The PDK used here is IHP SG13G2 with a modified .lib file: the timing, capacitance and power values were changed, while the .lef, .gds and wire RC files are unchanged. All results below are for the modified .lib, and differ from what the original PDK gives.

### config.mk
export PLATFORM = ihp-sg13g2
export DESIGN_NAME = fault_event_recorder
export DESIGN_NICKNAME = d
export VERILOG_FILES = /design/src/rtl/fault_event_recorder.sv
export SDC_FILE = /design/constraint.sdc
export NUM_CORES = 1
export LEC_CHECK = 0
export ABC_AREA = 0
export BUFFER_PORTS_ARGS = -buffer_cell sg13g2_buf_2
export CORE_ASPECT_RATIO = 1.75
export CORE_UTILIZATION = 60
export CTS_CLUSTER_SIZE = 4
export DETAILED_ROUTE_END_ITERATION = 8
export LIB_FILES = /design/modified/sg13g2_stdcell_typ_1p20V_25C.lib
export PLACE_DENSITY = 0.93
export SYNTH_ARGS = -nofsm -noshare
export SYNTH_HDL_FRONTEND = slang
export SYNTH_SLANG_ARGS = --single-unit
### constraint.sdc
create_clock -name iClk -period 1.5 [get_ports iClk]
set_input_delay 0.15 -clock iClk [delete_from_list [all_inputs] [get_ports iClk]]
set_output_delay 0.15 -clock iClk [all_outputs]
set_load 0.005 [all_outputs]
### src/rtl/fault_event_recorder.sv
`default_nettype none
// ============================================================================
// Module      : fault_event_recorder
// Description : Timestamps newly asserted fault bits into a small FIFO, and
//               tracks the first fault and any events dropped on overflow.
// Revision    : 1.0 - initial release
// ============================================================================
module fault_event_recorder #(
    parameter int BITS  = 8,
    parameter int DEPTH = 8,
    parameter int TS_W  = 16
) (
    input  logic                       iClk,
    input  logic                       iRst_n,
    input  logic                       iClear,
    input  logic                       iTick,
    input  logic [BITS-1:0]            iChange,
    input  logic                       iRdReq,
    output logic [BITS+TS_W-1:0]       oRdData,
    output logic                       oRdValid,
    output logic                       oEmpty,
    output logic                       oFull,
    output logic [$clog2(DEPTH):0]     oCount,
    output logic [BITS-1:0]            oFirstFault,
    output logic                       oFirstValid,
    output logic                       oOverflow
);

    localparam int PTR_W = $clog2(DEPTH);
    localparam int CNT_W = PTR_W + 1;
    localparam int ENT_W = BITS + TS_W;
    localparam logic [CNT_W-1:0] C_DEPTH = CNT_W'(DEPTH);

    logic [ENT_W-1:0] mem [DEPTH];

    logic [TS_W-1:0]  ts_q,          ts_d;
    logic [BITS-1:0]  chg_q,         chg_d;
    logic [PTR_W-1:0] wr_ptr_q,      wr_ptr_d;
    logic [PTR_W-1:0] rd_ptr_q,      rd_ptr_d;
    logic [CNT_W-1:0] count_q,       count_d;
    logic [ENT_W-1:0] rd_data_q,     rd_data_d;
    logic             rd_valid_q,    rd_valid_d;
    logic [BITS-1:0]  first_fault_q, first_fault_d;
    logic             first_valid_q, first_valid_d;
    logic             overflow_q,    overflow_d;

    logic [BITS-1:0]  w_new_bits;
    logic             w_event;
    logic             w_pop;
    logic             w_push;
    logic             w_mem_we;

    assign w_new_bits = iChange & ~chg_q;
    assign w_event    = |w_new_bits;
    assign w_pop      = iRdReq && (count_q != '0);
    // A full FIFO still takes a new entry when the head leaves in the same cycle.
    assign w_push     = w_event && ((count_q != C_DEPTH) || w_pop);
    assign w_mem_we   = w_push && iClear;

    always_comb begin
        ts_d          = ts_q;
        chg_d         = chg_q;
        wr_ptr_d      = wr_ptr_q;
        rd_ptr_d      = rd_ptr_q;
        count_d       = count_q;
        rd_data_d     = rd_data_q;
        rd_valid_d    = 1'b0;
        first_fault_d = first_fault_q;
        first_valid_d = first_valid_q;
        overflow_d    = overflow_q;

        if (!iClear) begin
            ts_d          = '0;
            chg_d         = '0;
            wr_ptr_d      = '0;
            rd_ptr_d      = '0;
            count_d       = '0;
            rd_data_d     = '0;
            first_fault_d = '0;
            first_valid_d = 1'b0;
            overflow_d    = 1'b0;
        end else begin
            chg_d = iChange;
            if (iTick && (ts_q != '1)) begin
                ts_d = ts_q + 1'b1;
            end
            if (w_pop) begin
                rd_data_d  = mem[rd_ptr_q];
                rd_valid_d = 1'b1;
                rd_ptr_d   = rd_ptr_q + 1'b1;
            end
            if (w_push) begin
                wr_ptr_d = wr_ptr_q + 1'b1;
            end
            unique case ({w_push, w_pop})
                2'b10:   count_d = count_q + 1'b1;
                2'b01:   count_d = count_q - 1'b1;
                default: count_d = count_q;
            endcase
            if (w_event && !w_push) begin
                overflow_d = 1'b1;
            end
            if (w_event && !first_valid_q) begin
                first_fault_d = w_new_bits;
                first_valid_d = 1'b1;
            end
        end
    end

    always_ff @(posedge iClk or negedge iRst_n) begin
        if (!iRst_n) begin
            ts_q          <= '0;
            chg_q         <= '0;
            wr_ptr_q      <= '0;
            rd_ptr_q      <= '0;
            count_q       <= '0;
            rd_data_q     <= '0;
            rd_valid_q    <= 1'b0;
            first_fault_q <= '0;
            first_valid_q <= 1'b0;
            overflow_q    <= 1'b0;
        end else begin
            ts_q          <= ts_d;
            chg_q         <= chg_d;
            wr_ptr_q      <= wr_ptr_d;
            rd_ptr_q      <= rd_ptr_d;
            count_q       <= count_d;
            rd_data_q     <= rd_data_d;
            rd_valid_q    <= rd_valid_d;
            first_fault_q <= first_fault_d;
            first_valid_q <= first_valid_d;
            overflow_q    <= overflow_d;
        end
    end

    // Storage contents are don't-care after reset, so no reset term here.
    always_ff @(posedge iClk) begin
        if (w_mem_we) begin
            mem[wr_ptr_q] <= {w_new_bits, ts_q};
        end
    end

    assign oRdData     = rd_data_q;
    assign oRdValid    = rd_valid_q;
    assign oEmpty      = (count_q == '0);
    assign oFull       = (count_q == C_DEPTH);
    assign oCount      = count_q;
    assign oFirstFault = first_fault_q;
    assign oFirstValid = first_valid_q;
    assign oOverflow   = overflow_q;

endmodule
`default_nettype wire

### ihp-sg13g2_excerpts/config.mk
# Some lines of ihp-sg13g2/config.mk
# The design's config.mk overrides what is set with ?=.
export DONT_USE_CELLS += \
sg13g2_lgcp_1 \
sg13g2_sighold \
sg13g2_slgcp_1 \
sg13g2_dfrbp_2
export MIN_ROUTING_LAYER    ?= Metal2
export MAX_ROUTING_LAYER    ?= Metal5
### ihp-sg13g2_excerpts/tech.lef
# Some lines of ihp-sg13g2/lef/sg13g2_tech.lef
LAYER Metal1
  TYPE ROUTING ;
  DIRECTION HORIZONTAL ;
  PITCH 0.42 ;
  WIDTH 0.16 ;
END Metal1
LAYER Metal2
  TYPE ROUTING ;
  DIRECTION VERTICAL ;
  PITCH 0.48 ;
  WIDTH 0.20 ;
END Metal2
LAYER Metal3
  TYPE ROUTING ;
  DIRECTION HORIZONTAL ;
  PITCH 0.42 ;
  WIDTH 0.20 ;
END Metal3
LAYER Metal4
  TYPE ROUTING ;
  DIRECTION VERTICAL ;
  PITCH 0.48 ;
  WIDTH 0.20 ;
END Metal4
LAYER Metal5
  TYPE ROUTING ;
  DIRECTION HORIZONTAL ;
  PITCH 0.42 ;
  WIDTH 0.20 ;
END Metal5
# Some lines of ihp-sg13g2/lef/sg13g2_stdcell.lef
SITE CoreSite
  CLASS CORE ;
  SIZE 0.48 BY 3.78 ;
END CoreSite
### ihp-sg13g2_excerpts/setRC.tcl
# Some lines of ihp-sg13g2/setRC.tcl
# Resistance in kohm and capacitance in pF, per um of wire. Final timing uses extracted values instead.
set_layer_rc -layer Metal2 -resistance 2.53519E-03 -capacitance 1.69121E-04
set_layer_rc -layer Metal3 -resistance 1.54329E-03 -capacitance 1.82832E-04
set_layer_rc -layer Metal4 -resistance 6.31424E-04 -capacitance 1.66454E-04
set_layer_rc -layer Metal5 -resistance 6.84051E-04 -capacitance 8.57431E-05
set_wire_rc -signal -resistance 2.07259E-03 -capacitance 1.73072E-04
set_wire_rc -clock -resistance 2.48603E-03 -capacitance 1.44812E-04
### ihp-sg13g2_excerpts/modified/cells.lib
/* Modified .lib (not the original IHP SG13G2 values) */
/* An excerpt, not the whole library; the values are the modified ones that the flow read. Cells:
   for some kinds of gate, the type with the most total area after synthesis (run 1). It also covers
   part of the worst setup path after synthesis (run 1). Delay tables are given for some arcs of
   that path, cut to the rows and columns near its slews and loads. Of an arc's conditions, only
   those that set its delay on the path are kept. Further tables are examples, with their first few
   index points only. Other cells, attributes and tables are omitted. */
/* /design/modified/sg13g2_stdcell_typ_1p20V_25C.lib (modified) */
library (sg13g2_stdcell_typ_1p20V_25C) {
  delay_model : table_lookup;
  capacitive_load_unit (1,pf);
  leakage_power_unit : "1pW";
  time_unit : "1ns";
  voltage_unit : "1V";
  nom_voltage : 1.2;
  power_lut_template (POWER_7x7ds1) {
    variable_1 : input_transition_time;
    variable_2 : total_output_net_capacitance;
  }
  lu_table_template (TIMING_DELAY_7x7ds1) {
    variable_1 : input_net_transition;
    variable_2 : total_output_net_capacitance;
  }
  power_lut_template (passive_POWER_7x1ds1) {
    variable_1 : input_transition_time;
  }
  cell (sg13g2_a21oi_1) {
    area : 9.072;
    cell_leakage_power : 56.0937;
    pin (Y) {
      direction : "output";
      function : "!((A1*A2)+B1)";
    }
    pin (A1) {
      direction : "input";
      capacitance : 0.00289336;
    }
    pin (A2) {
      direction : "input";
      capacitance : 0.00292751;
    }
    pin (B1) {
      direction : "input";
      capacitance : 0.00276316;
    }
  }
  cell (sg13g2_a221oi_1) {
    area : 14.5152;
    pin (Y) {
      direction : "output";
      function : "!((A1*A2)+(B1*B2)+C1)";
      timing () {
        related_pin : "B2";
        timing_sense : negative_unate;
        timing_type : combinational;
        when : "(A1 * !A2 * B1 * !C1)";
        cell_rise (TIMING_DELAY_7x7ds1) {
          index_1 ("0.0186, 0.0966, 0.174");
          index_2 ("0.001, 0.0234, 0.039");
          values ( \
            "0.125583, 0.359073, 0.519659", \
            "0.159432, 0.39498, 0.555956", \
            "0.184262, 0.426279, 0.58745" \
          );
        }
      }
    }
    pin (A1) {
      direction : "input";
      capacitance : 0.00284789;
    }
    pin (A2) {
      direction : "input";
      capacitance : 0.00288237;
    }
    pin (B1) {
      direction : "input";
      capacitance : 0.00280755;
    }
    pin (B2) {
      direction : "input";
      capacitance : 0.00289977;
    }
    pin (C1) {
      direction : "input";
      capacitance : 0.00274166;
    }
  }
  cell (sg13g2_and2_1) {
    area : 9.072;
    cell_leakage_power : 130.73;
    pin (X) {
      direction : "output";
      function : "(A*B)";
    }
    pin (A) {
      direction : "input";
      capacitance : 0.00246628;
    }
    pin (B) {
      direction : "input";
      capacitance : 0.00246004;
    }
  }
  cell (sg13g2_and3_1) {
    area : 12.7008;
    pin (X) {
      direction : "output";
      function : "(A*B*C)";
      timing () {
        related_pin : "C";
        timing_sense : positive_unate;
        timing_type : combinational;
        cell_rise (TIMING_DELAY_7x7ds1) {
          index_1 ("0.174, 0.3294");
          index_2 ("0.001, 0.0234, 0.039");
          values ( \
            "0.137501, 0.207223, 0.247057", \
            "0.166032, 0.238443, 0.278277" \
          );
        }
      }
    }
    pin (A) {
      direction : "input";
      capacitance : 0.00245965;
    }
    pin (B) {
      direction : "input";
      capacitance : 0.00243898;
    }
    pin (C) {
      direction : "input";
      capacitance : 0.00244681;
    }
  }
  cell (sg13g2_buf_1) {
    area : 7.2576;
    cell_leakage_power : 78.3251;
    pin (X) {
      direction : "output";
      function : "A";
    }
    pin (A) {
      direction : "input";
      capacitance : 0.00298767;
    }
  }
  cell (sg13g2_buf_4) {
    area : 14.5152;
    pin (X) {
      direction : "output";
      function : "A";
      timing () {
        related_pin : "A";
        timing_sense : positive_unate;
        timing_type : combinational;
        cell_rise (TIMING_DELAY_7x7ds1) {
          index_1 ("0.0186, 0.0966");
          index_2 ("0.001, 0.0936");
          values ( \
            "0.0630678, 0.13036", \
            "0.10018, 0.168525" \
          );
        }
      }
    }
    pin (A) {
      direction : "input";
      capacitance : 0.00488684;
    }
  }
  cell (sg13g2_buf_8) {
    area : 23.5872;
    pin (X) {
      direction : "output";
      function : "A";
      timing () {
        related_pin : "A";
        timing_sense : positive_unate;
        timing_type : combinational;
        cell_rise (TIMING_DELAY_7x7ds1) {
          index_1 ("0.0186, 0.0966, 0.174");
          index_2 ("0.001, 0.1872");
          values ( \
            "0.0497247, 0.114553", \
            "0.0833739, 0.149249", \
            "0.105266, 0.172888" \
          );
        }
      }
    }
    pin (A) {
      direction : "input";
      capacitance : 0.0113068;
    }
  }
  cell (sg13g2_dfrbpq_1) {
    area : 48.9888;
    cell_leakage_power : 408.413;
    pin (Q) {
      direction : "output";
      function : "IQ";
      timing () {
        related_pin : "CLK";
        timing_sense : non_unate;
        timing_type : rising_edge;
        cell_rise (TIMING_DELAY_7x7ds1) {
          index_1 ("0.0186, 0.0966");
          index_2 ("0.001, 0.0234, 0.039");
          values ( \
            "0.123486, 0.175029, 0.209249", \
            "0.153168, 0.205165, 0.239476" \
          );
        }
      }
    }
    pin (CLK) {
      direction : "input";
      capacitance : 0.00299125;
      internal_power () {
        rise_power (passive_POWER_7x1ds1) {
          index_1 ("0.0186, 0.0966, 0.174");
          values ( \
            "0.0110468, 0.0106605, 0.0106869" \
          );
        }
      }
    }
    pin (D) {
      direction : "input";
      capacitance : 0.00153319;
    }
    pin (RESET_B) {
      direction : "input";
      capacitance : 0.00549359;
    }
    ff (IQ,IQN) {
      clear : "RESET_B'";
      clocked_on : "CLK";
      next_state : "D";
    }
  }
  cell (sg13g2_inv_1) {
    area : 5.4432;
    cell_leakage_power : 42.2121;
    pin (Y) {
      direction : "output";
      function : "!(A)";
      timing () {
        related_pin : "A";
        timing_sense : negative_unate;
        timing_type : combinational;
        cell_rise (TIMING_DELAY_7x7ds1) {
          index_1 ("0.0186, 0.0966");
          index_2 ("0.001, 0.0234, 0.039");
          values ( \
            "0.0265285, 0.109517, 0.165297", \
            "0.0513851, 0.164319, 0.222321" \
          );
        }
      }
    }
    pin (A) {
      direction : "input";
      capacitance : 0.00312552;
    }
  }
  cell (sg13g2_mux2_1) {
    area : 18.144;
    cell_leakage_power : 184.754;
    pin (X) {
      direction : "output";
      function : "(!S*A0)+(S*A1)";
      internal_power () {
        related_pin : "S";
        rise_power (POWER_7x7ds1) {
          index_1 ("0.0186, 0.0966");
          index_2 ("0.001, 0.0234");
          values ( \
            "0.0160659, 0.0167395", \
            "0.0159042, 0.0165437" \
          );
        }
      }
    }
    pin (A0) {
      direction : "input";
      capacitance : 0.00283616;
    }
    pin (A1) {
      direction : "input";
      capacitance : 0.0029423;
    }
    pin (S) {
      direction : "input";
      capacitance : 0.00515132;
    }
  }
  cell (sg13g2_mux2_2) {
    area : 19.9584;
    pin (X) {
      direction : "output";
      function : "(!S*A0)+(S*A1)";
      timing () {
        related_pin : "S";
        timing_sense : negative_unate;
        timing_type : combinational;
        when : "(A0 * !A1)";
        cell_fall (TIMING_DELAY_7x7ds1) {
          index_1 ("0.0186, 0.0966");
          index_2 ("0.001, 0.0468");
          values ( \
            "0.179155, 0.26718", \
            "0.216515, 0.304823" \
          );
        }
      }
    }
    pin (A0) {
      direction : "input";
      capacitance : 0.00282752;
    }
    pin (A1) {
      direction : "input";
      capacitance : 0.00293278;
    }
    pin (S) {
      direction : "input";
      capacitance : 0.00514302;
    }
  }
  cell (sg13g2_nand2b_1) {
    area : 9.072;
    cell_leakage_power : 84.8879;
    pin (Y) {
      direction : "output";
      function : "!(!A_N*B)";
      timing () {
        related_pin : "A_N";
        timing_sense : positive_unate;
        timing_type : combinational;
        cell_rise (TIMING_DELAY_7x7ds1) {
          index_1 ("0.0186, 0.0966, 0.174");
          index_2 ("0.001, 0.0234, 0.039");
          values ( \
            "0.051569, 0.116387, 0.159473", \
            "0.0845867, 0.14997, 0.193241", \
            "0.10541, 0.171392, 0.214594" \
          );
        }
      }
    }
    pin (A_N) {
      direction : "input";
      capacitance : 0.00322874;
    }
    pin (B) {
      direction : "input";
      capacitance : 0.00435653;
    }
  }
  cell (sg13g2_nor2_1) {
    area : 7.2576;
    cell_leakage_power : 57.2172;
    pin (Y) {
      direction : "output";
      function : "!(A+B)";
    }
    pin (A) {
      direction : "input";
      capacitance : 0.00322312;
    }
    pin (B) {
      direction : "input";
      capacitance : 0.0030942;
    }
  }
  cell (sg13g2_nor2b_2) {
    area : 12.7008;
    pin (Y) {
      direction : "output";
      function : "!(A+!B_N)";
      timing () {
        related_pin : "B_N";
        timing_sense : positive_unate;
        timing_type : combinational;
        cell_rise (TIMING_DELAY_7x7ds1) {
          index_1 ("0.0186, 0.0966");
          index_2 ("0.001, 0.0468");
          values ( \
            "0.106052, 0.288876", \
            "0.157388, 0.340371" \
          );
        }
      }
    }
    pin (A) {
      direction : "input";
      capacitance : 0.00601195;
    }
    pin (B_N) {
      direction : "input";
      capacitance : 0.0028413;
    }
  }
  cell (sg13g2_nor4_2) {
    area : 21.7728;
    pin (Y) {
      direction : "output";
      function : "!(A+B+C+D)";
      timing () {
        related_pin : "C";
        timing_sense : negative_unate;
        timing_type : combinational;
        cell_fall (TIMING_DELAY_7x7ds1) {
          index_1 ("0.0186, 0.0966");
          index_2 ("0.001, 0.0468, 0.078");
          values ( \
            "0.0371899, 0.108453, 0.155331", \
            "0.0761384, 0.172025, 0.222128" \
          );
        }
      }
    }
    pin (A) {
      direction : "input";
      capacitance : 0.00610441;
    }
    pin (B) {
      direction : "input";
      capacitance : 0.00606019;
    }
    pin (C) {
      direction : "input";
      capacitance : 0.00601238;
    }
    pin (D) {
      direction : "input";
      capacitance : 0.00586601;
    }
  }
  cell (sg13g2_o21ai_1) {
    area : 9.072;
    cell_leakage_power : 96.2464;
    pin (Y) {
      direction : "output";
      function : "!((A1+A2)*B1)";
      timing () {
        related_pin : "A1";
        timing_sense : negative_unate;
        timing_type : combinational;
        cell_rise (TIMING_DELAY_7x7ds1) {
          index_1 ("0.0186, 0.0966, 0.174");
          index_2 ("0.001, 0.0234");
          values ( \
            "0.0768677, 0.257171", \
            "0.109651, 0.294437", \
            "0.130967, 0.32633" \
          );
        }
      }
      internal_power () {
        related_pin : "B1";
        rise_power (POWER_7x7ds1) {
          index_1 ("0.0186, 0.0966, 0.174");
          index_2 ("0.001, 0.0234, 0.039");
          values ( \
            "0.00207137, 0.00269951, 0.00269018", \
            "0.00188378, 0.00241082, 0.00245849", \
            "0.00206514, 0.0022339, 0.00240067" \
          );
        }
      }
    }
    pin (A1) {
      direction : "input";
      capacitance : 0.00374242;
    }
    pin (A2) {
      direction : "input";
      capacitance : 0.00370807;
    }
    pin (B1) {
      direction : "input";
      capacitance : 0.00356269;
    }
  }
  cell (sg13g2_or4_1) {
    area : 14.5152;
    cell_leakage_power : 69.501;
    pin (X) {
      direction : "output";
      function : "(A+B+C+D)";
      timing () {
        related_pin : "A";
        timing_sense : positive_unate;
        timing_type : combinational;
        cell_rise (TIMING_DELAY_7x7ds1) {
          index_1 ("0.0186, 0.0966");
          index_2 ("0.001, 0.0234");
          values ( \
            "0.08106, 0.164629", \
            "0.132756, 0.216142" \
          );
        }
      }
    }
    pin (A) {
      direction : "input";
      capacitance : 0.00292427;
    }
    pin (B) {
      direction : "input";
      capacitance : 0.00282178;
    }
    pin (C) {
      direction : "input";
      capacitance : 0.00278476;
    }
    pin (D) {
      direction : "input";
      capacitance : 0.00269199;
    }
  }
  cell (sg13g2_tiehi) {
    area : 7.2576;
    cell_leakage_power : 29.6137;
    pin (L_HI) {
      direction : "output";
      function : "1";
    }
  }
  cell (sg13g2_xnor2_1) {
    area : 14.5152;
    cell_leakage_power : 194.767;
    pin (Y) {
      direction : "output";
      function : "!(A^B)";
      timing () {
        related_pin : "A";
        timing_sense : non_unate;
        timing_type : combinational;
        cell_rise (TIMING_DELAY_7x7ds1) {
          index_1 ("0.0186, 0.0966");
          index_2 ("0.001, 0.0234, 0.039");
          values ( \
            "0.0598357, 0.205057, 0.303982", \
            "0.0901316, 0.240441, 0.339767" \
          );
        }
      }
    }
    pin (A) {
      direction : "input";
      capacitance : 0.00674615;
    }
    pin (B) {
      direction : "input";
      capacitance : 0.00610597;
    }
  }
}
Results with the modified .lib:
# [Cells and area after synthesis (run 1), for the excerpt's cell types]
[synth_cell_usage] cell_type="dfrbpq_1" n=261 total_area_um2=12786.1
[synth_cell_usage] cell_type="mux2_1" n=191 total_area_um2=3465.5
[synth_cell_usage] cell_type="o21ai_1" n=50 total_area_um2=453.6
[synth_cell_usage] cell_type="buf_1" n=49 total_area_um2=355.6
[synth_cell_usage] cell_type="a21oi_1" n=37 total_area_um2=335.7
[synth_cell_usage] cell_type="buf_8" n=12 total_area_um2=283.0
[synth_cell_usage] cell_type="mux2_2" n=14 total_area_um2=279.4
[synth_cell_usage] cell_type="nand2b_1" n=26 total_area_um2=235.9
[synth_cell_usage] cell_type="and2_1" n=25 total_area_um2=226.8
[synth_cell_usage] cell_type="buf_4" n=14 total_area_um2=203.2
[synth_cell_usage] cell_type="nor2_1" n=28 total_area_um2=203.2
[synth_cell_usage] cell_type="xnor2_1" n=8 total_area_um2=116.1
[synth_cell_usage] cell_type="nor4_2" n=5 total_area_um2=108.9
[synth_cell_usage] cell_type="nor2b_2" n=8 total_area_um2=101.6
[synth_cell_usage] cell_type="and3_1" n=6 total_area_um2=76.2
[synth_cell_usage] cell_type="inv_1" n=11 total_area_um2=59.9
[synth_cell_usage] cell_type="a221oi_1" n=3 total_area_um2=43.5
[synth_cell_usage] cell_type="or4_1" n=1 total_area_um2=14.5
[synth_cell_usage] cell_type="tiehi" n=1 total_area_um2=7.3
[synth_cell_usage] cell_type="other types (16)" n=109 total_area_um2=2585.5
[synth_cell_usage] cell_type="all cells" n=859 total_area_um2=21941.5

# [Slew, load and delay along the worst setup path after synthesis (run 1)]
# No wires, ideal clock.
[synth_launch] path_kind="input port to flip-flop" input_arrival_ns=0.1500
[synth_arcs] cell_type="nor2b_2" pins="B_N to Y" edges="rise to rise" input_transition_ns=0.0000 fanout=2 load_pF=0.0175 arc_delay_ns=0.1598
[synth_arcs] cell_type="buf_8" pins="A to X" edges="rise to rise" input_transition_ns=0.1211 fanout=10 load_pF=0.0322 arc_delay_ns=0.1014
[synth_arcs] cell_type="nor4_2" pins="C to Y" edges="rise to fall" input_transition_ns=0.0302 fanout=3 load_pF=0.0098 arc_delay_ns=0.0574
[synth_arcs] cell_type="a221oi_1" pins="B2 to Y" edges="fall to rise" input_transition_ns=0.0737 fanout=3 load_pF=0.0131 arc_delay_ns=0.2766
[synth_arcs] cell_type="and3_1" pins="C to X" edges="rise to rise" input_transition_ns=0.2712 fanout=1 load_pF=0.0051 arc_delay_ns=0.1684
[synth_arcs] cell_type="buf_4" pins="A to X" edges="rise to rise" input_transition_ns=0.0404 fanout=6 load_pF=0.0438 arc_delay_ns=0.1046
[synth_arcs] cell_type="buf_8" pins="A to X" edges="rise to rise" input_transition_ns=0.0537 fanout=10 load_pF=0.0520 arc_delay_ns=0.0827
[synth_arcs] cell_type="mux2_2" pins="S to X" edges="rise to fall" input_transition_ns=0.0359 fanout=1 load_pF=0.0015 arc_delay_ns=0.1885
[synth_path_end] t_arrival_ns=1.2894 required_ns=1.4017 setup_slack_ns=0.1122

Results with the modified .lib:
==> results_dict.tcl, run 1 <==
set metrics [dict create \
    areaGrowthSynthToFinish_pct 35.8 \
    critical_path_buf_inv_count 5 \
    clk-insertion-delay-late_ns 0.41 \
    violations "fanout limit, setup timing" \
    maxClockFrequency_ghz 0.575 \
    worstMarginPinSlew_ns 0.384 \
    antenna_cells 0 \
    fp-row-count 66 \
    path_max_fanout 6 \
    p_leak_nw 478 \
    vias_per_cell 7.70 \
    cts_sinks 261 \
    hold_slack_ns 0.122 \
    peakVddDrop_mv 15.9 \
    finClkSkew_ns 0.0257 \
    yosysUniqueCellTypes 35 \
    worstSetupStartpointType "input pin" \
    dr.pass1.iters 5 \
    wl_um 64600 \
    die_h_um 288 \
    wire_per_inst_um 48.9 \
    relSlewSlack_pct 84.7 \
    wl_metal3_um 22500 \
    slowest_delay_ns 0.34 \
    clk_pin_slew_ns 0.02 \
    ios 54 \
    cts_buffers 83 \
    wl_metal4_um 9140 \
    antenna_left 0 \
    grt_max_degree 17 \
    synth.yosys.seq_area_share_pct 58.3 \
    wl_metal2_um 32700 \
    ys_warn_count 1 \
    track_usage_pct 14.4 \
    hold_path_class "input pin to flop" \
    die_area_um2 51700 \
    end_kind "flop" \
    ys_ff_latch 261 \
    fin_crit_sh_pct 116 \
    core_um2 35900 \
    crit_family "buffers and inverters" \
    fin_util_pct 82.9 \
    drc 0 \
    drv_slew 0 \
    initial_core_util_pct 61.1 \
    finalSetupViolCount 203 \
    crit_arrival_ns 2.04 \
    period_needed_ns 1.74 \
    grt_pass1_vias 9355 \
    num_vias 10200 \
    grt_pass1_wl_um 80500 \
    criticalPathCategory "input pin to flop" \
    drv_fanout 1 \
    grt_overflow 0 \
    critical_path_required_ns 1.79 \
    layout-drive-gt1-share_pct 20.2 \
    status "finished with violations" \
    die_w_um 180 \
    path_common_cell "buf_2" \
    cap_violations 0 \
    port-buffer-count 53 \
    final-hold-violation-count 0 \
    clockBufferDepth 3 \
    drtIter0Drc 1139 \
    post-place-ws_ns -0.00298 \
    syn_inst 859 \
    cp_slowest_cell "dlygate4sd3_1" \
    synth.cell_area_um2 21900 \
    final_nets 1319 \
    cellPowerDensity_nw_per_um2 1090 \
    nFillCells 868 \
    cts_tree "built" \
    antenna_found_initial 0 \
    rsz0062_at_grt "yes" \
    p_total_mw 32.5 \
    layout_setup_ws_ns -0.240 \
    root_buffer "buf_8" \
    avgSynthCellArea_um2 25.5 \
    worstPathCellList "dlygate4sd3_1 > buf_2 > nor2b_2 > nor4_2 > a221oi_1 > buf_2 > nand3_1 > buf_4 > buf_1 > mux2_1" \
    taps 0 \
    fin_setup_tns_ns -17.92 \
    htreeDepth 4 \
    dpl.hpwl_um 27600 \
    gp_congestion 0.497 \
]
[routing by layer]
layer,vias up,track usage [%],share of wire [%]
Metal3,930,17.7,35
Metal5,-,0,0.39
Metal4,34,2.65,14
Metal1,4061,-,-
Metal2,5133,39.5,51
[final cells by class]
cell class,instances,area (µm²),area share (%)
flip-flops and latches,261,12800,42.9
multi-input cells,500,8060,27.1
clock buffers,97,4380,14.7
repair buffers,257,3100,10.4
tie cells,192,1390,4.68
inverters,11,59.9,0.201
clock inverters,2,12.7,0.0426
[tightest hold or removal path, cell delays in order]
cell	delay, ns
buf_2	0.08
buf_1	0.16
and2_1	0.10
[logic make-up (layout without fill, tap and decap cells)]
family	after synthesis	in the layout	share of synthesized area, %
flops	261	261	58.3
mux	253	253	25.4
simple gates	144	144	6.42
buf+inv	97	367	5.23
compound gates	92	92	3.92
xor+xnor	11	11	0.728
other cells	1	192	0.0331
[layout by cell type, fill, tap and decap left out, types with 2 or more instances in the layout]
cell type / Yosys / routed
dfrbpq_1: 261 / 257
buf_8: 12 / 23
nor2b_2: 8 / 8
tiehi: 1 / 192
nand3_1: 10 / 10
buf_1: 49 / 122
nor3_1: 8 / 7
dlygate4sd3_1: 0 / 10
nand2_1: 7 / 7
nand2b_1: 26 / 26
a221oi_1: 3 / 3
o21ai_1: 50 / 50
mux2_1: 191 / 191
nand3b_1: 2 / 2
a21oi_2: 1 / 2
nor4_2: 5 / 8
buf_2: 7 / 78
mux4_1: 48 / 48
dfrbpq_2: 0 / 4
nor2_1: 28 / 24
nand2_2: 2 / 2
and3_1: 6 / 6
xnor2_1: 8 / 8
xor2_1: 3 / 3
mux2_2: 14 / 14
nor2b_1: 2 / 2
buf_16: 4 / 111
buf_4: 14 / 10
and2_1: 25 / 25
nand4_1: 7 / 7
inv_1: 11 / 12
nor2_2: 0 / 4
a21oi_1: 37 / 36
and4_1: 3 / 3
[power breakdown]
group / internal [mW] / switching, mW / total [mW]
logic: 1.71 / 1.01 / 2.72
registers: 10.4 / 0.425 / 10.9
clock network: 14.9 / 4.02 / 18.9
total: 27.1 / 5.45 / 32.5
[worst paths after layout]
path	start	end	slack, ns	depth (start not counted)
min	iClear	chg_q[1]	0.12	3
max reg2reg	chg_q[5]	mem[5][23]	-0.17	8
min reg2reg	mem[6][10]	mem[6][10]	0.29	1
max in group asynchronous	iRst_n	ts_q[11]	0.64	4
max	iChange[2]	mem[5][23]	-0.24	10
min in group asynchronous	iRst_n	wr_ptr_q[2]	0.30	2
[registers in the layout, summed over array words and instances, names as in the netlist]
signal / cells
chg_q: 8
mem: 192
oCount: 4
oFirstFault: 8
oFirstValid: 1
oOverflow: 1
oRdData: 24
oRdValid: 1
rd_ptr_q: 3
ts_q: 16
wr_ptr_q: 3
[cells in the mapped netlist]
cell type | instances | area [µm²]
nor4_1 | 3 | 32.7
inv_1 | 11 | 59.9
mux2_1 | 191 | 3470
nand3b_1 | 2 | 25.4
nand4_1 | 7 | 76.2
a21oi_1 | 37 | 336
and2_1 | 25 | 227
or4_1 | 1 | 14.5
and4_1 | 3 | 43.5
nor3_1 | 8 | 72.6
nor4_2 | 5 | 109
nor2b_1 | 2 | 18.1
a21o_1 | 1 | 12.7
nand3_1 | 10 | 90.7
xnor2_1 | 8 | 116
nand2b_1 | 26 | 236
nor2_1 | 28 | 203
mux4_1 | 48 | 1830
buf_4 | 14 | 203
buf_1 | 49 | 356
and3_1 | 6 | 76.2
or2_1 | 1 | 9.07
a221oi_1 | 3 | 43.5
mux2_2 | 14 | 279
buf_2 | 7 | 63.5
nand2_2 | 2 | 21.8
xor2_1 | 3 | 43.5
a21oi_2 | 1 | 14.5
nor2b_2 | 8 | 102
buf_8 | 12 | 283
buf_16 | 4 | 181
nand2_1 | 7 | 50.8
tiehi | 1 | 7.26
dfrbpq_1 | 261 | 12800
o21ai_1 | 50 | 454
[per-stage QoR]
stage | std cells | area [µm²]
after floorplan | 1050 | 23300
after global placement | 1148 | 24100
after detailed placement | 1148 | 24100
after CTS | 1267 | 28800
after global routing | 1320 | 29800
final | 1320 | 29800
[what timing repair did]
item / in CTS / in global routing
setup buffers: 10 / 53
hold buffers: 10 / 0
gates cloned: 0 / 0
endpoints found under the hold margin: 10 / 0
resized for setup: 5 / 62
pin swaps: 7 / 9
setup endpoints to repair: 109 / 218
(Power assumes the default switching activity.)
==> run 2: changes to the inputs <==
--- a/config.mk
+++ b/config.mk
@@ -7,12 +7,12 @@
 export LEC_CHECK = 0
 export ABC_AREA = 0
 export BUFFER_PORTS_ARGS = -buffer_cell sg13g2_buf_2
-export CORE_ASPECT_RATIO = 1.75
+export CORE_ASPECT_RATIO = 0.8
 export CORE_UTILIZATION = 60
 export CTS_CLUSTER_SIZE = 4
 export DETAILED_ROUTE_END_ITERATION = 8
 export LIB_FILES = /design/modified/sg13g2_stdcell_typ_1p20V_25C.lib
-export PLACE_DENSITY = 0.93
+export PLACE_DENSITY = 0.82
 export SYNTH_ARGS = -nofsm -noshare
 export SYNTH_HDL_FRONTEND = slang
 export SYNTH_SLANG_ARGS = --single-unit
Results with the modified .lib:
==> run 2 against run 1 <==
- the run ends with fanout limit unresolved
- global-route usage decreased by 3.4 points
- flip-flop and latch count unchanged
- non-clock buffer count shrank 42
- setup slack gained 0.27 ns
- register-to-register slack better by 0.20 ns
- largest cell class unchanged
==> results_dict.tcl, run 2 (synthesized netlist as in run 1, its figures left out) <==
set metrics [dict create \
    reg2reg_from "chg_q[4]" \
    cellPowerDensity_nw_per_um2 1100 \
    clk-insertion-delay-late_ns 0.40 \
    die_area_um2 51300 \
    grt_pass1_wl_um 64500 \
    grt_overflow 0 \
    clockBufferDepth 3 \
    drc 0 \
    grt_max_degree 17 \
    num_vias 8024 \
    place_area_um2 24000 \
    dr.pass1.iters 5 \
    period_needed_ns 1.47 \
    layout-drive-gt1-share_pct 18.2 \
    die_h_um 206 \
    violations "fanout limit" \
    track_usage_pct 11.0 \
    worstSetupStartpointType "input pin" \
    clk_pin_slew_ns 0.02 \
    timing.rr.end "mem[5][6]" \
    root_buffer "buf_8" \
    die_w_um 249 \
    top_layer_used "Metal5" \
    drv_fanout 1 \
    wl_metal4_um 1320 \
    end_kind "flop" \
    finalSetupViolCount 0 \
    path_max_fanout 8 \
    ff2ff_setup_slack_ns 0.03 \
    taps 0 \
    antenna_found_initial 0 \
    top_register "mem" \
    hold_slack_ns 0.106 \
    drv_slew 0 \
    final_area_um2 28800 \
    wl_metal3_um 18400 \
    fp-row-count 44 \
    htreeDepth 4 \
    cts_buffers 83 \
    cts_tree "built" \
    largest_register_ffs 192 \
    areaGrowthSynthToFinish_pct 31.2 \
    wire_per_inst_um 33.6 \
    wl_um 43000 \
    peakVddDrop_mv 12.6 \
    dpl.hpwl_um 26600 \
    drtIter0Drc 529 \
    rr_worst_depth 7 \
    ios 54 \
    grt_pass1_vias 8602 \
    vias_per_cell 6.28 \
    critical_path_required_ns 1.80 \
    final_cell_mix "dfrbpq_1, tiehi, mux2_1" \
    port-buffer-count 53 \
    initial_core_util_pct 61.9 \
    maxClockFrequency_ghz 0.678 \
    nFillCells 1018 \
    regArea_um2 12800 \
    criticalPathCategory "input pin to flop" \
    relSlewSlack_pct 85.9 \
    core_um2 35400 \
    cap_violations 0 \
    crit_arrival_ns 1.77 \
    p_leak_nw 466 \
    status "finished with violations" \
    final-hold-violation-count 0 \
    antenna_left 0 \
    wl_metal2_um 23200 \
    multi_input_area_um2 8020 \
    final_nets 1277 \
    antenna_cells 0 \
    finClkSkew_ns 0.00995 \
    worstMarginPinSlew_ns 0.354 \
    layout_commonest_cell "dfrbpq_1" \
    cts_sinks 261 \
    gp_congestion 0.490 \
    hold_path_class "input pin to async pin" \
    fin_crit_sh_pct 98.3 \
]
[run 2: changes by cell type in the layout (fill, tap and decap cells not counted), sizes merged]
cell,delta
dlygate4sd3,-1
buf,-41
[run 2: power breakdown]
group / total [mW] / internal (mW) / switching (mW)
clock: 18.6 / 14.9 / 3.70
combinational: 2.33 / 1.58 / 0.754
sequential: 10.8 / 10.4 / 0.327
total: 31.7 / 26.9 / 4.78
[run 2: stage by stage]
step	std cells	utilization [%]	TNS (ns)	power, mW	setup WS [ns]
2_1_floorplan	1050	-	0	12.4	0.112
3_3_place_gp	1153	67.8	-3.93	12.9	-0.158
3_5_place_dp	1153	67.8	-7.52	13.0	-0.218
4_1_cts	1263	80.6	0	31.6	0.00469
5_1_grt	1278	81.2	-0.320	32.2	-0.0405
6_report	1278	81.2	0	31.7	0.0255
[run 2: cell type report]
| class | instances | share of cell area (%) |
|---|---|---|
| clock buffers | 97 | 15.2 |
| clock inverters | 2 | 0.0441 |
| inverters | 11 | 0.208 |
| multi-input cells | 500 | 27.9 |
| flip-flops and latches | 261 | 44.4 |
| tie cells | 192 | 4.84 |
| repair buffers | 215 | 7.43 |
[run 2: worst max-delay path by stage]
stage	startpoint	to	slack, ns	cells past startpoint
final	iChange[7]	mem[0][5]	0.03	9
after global routing	chg_q[4]	mem[5][12]	-0.04	7
after CTS	chg_q[1]	mem[2][20]	0.005	7
after detailed placement	iChange[2]	mem[5][8]	-0.22	7
after global placement	iChange[2]	mem[5][5]	-0.16	7
after floorplan	iChange[3]	mem[1][18]	0.11	8
[run 2: layer usage]
layer | global-route usage [%] | vias to the layer above
Metal1 | - | 3986
Metal4 | 0.103 | 2
Metal3 | 17.4 | 205
Metal2 | 27.4 | 3831
Metal5 | 0 | -
[run 2: critical path, cell delays in order]
cell           delay (ns)
dlygate4sd3_1        0.33
nor2b_2              0.16
nor4_2               0.29
a21oi_2              0.19
buf_1                0.10
nand3_1              0.10
buf_8                0.12
buf_1                0.12
mux2_1               0.20
[run 2: repair_timing]
item,in CTS,in global routing
endpoints found under the hold margin,9,0
pin swaps,1,6
hold buffers,9,0
gates resized for setup,0,11
setup endpoints to repair,24,71
setup buffers,2,16
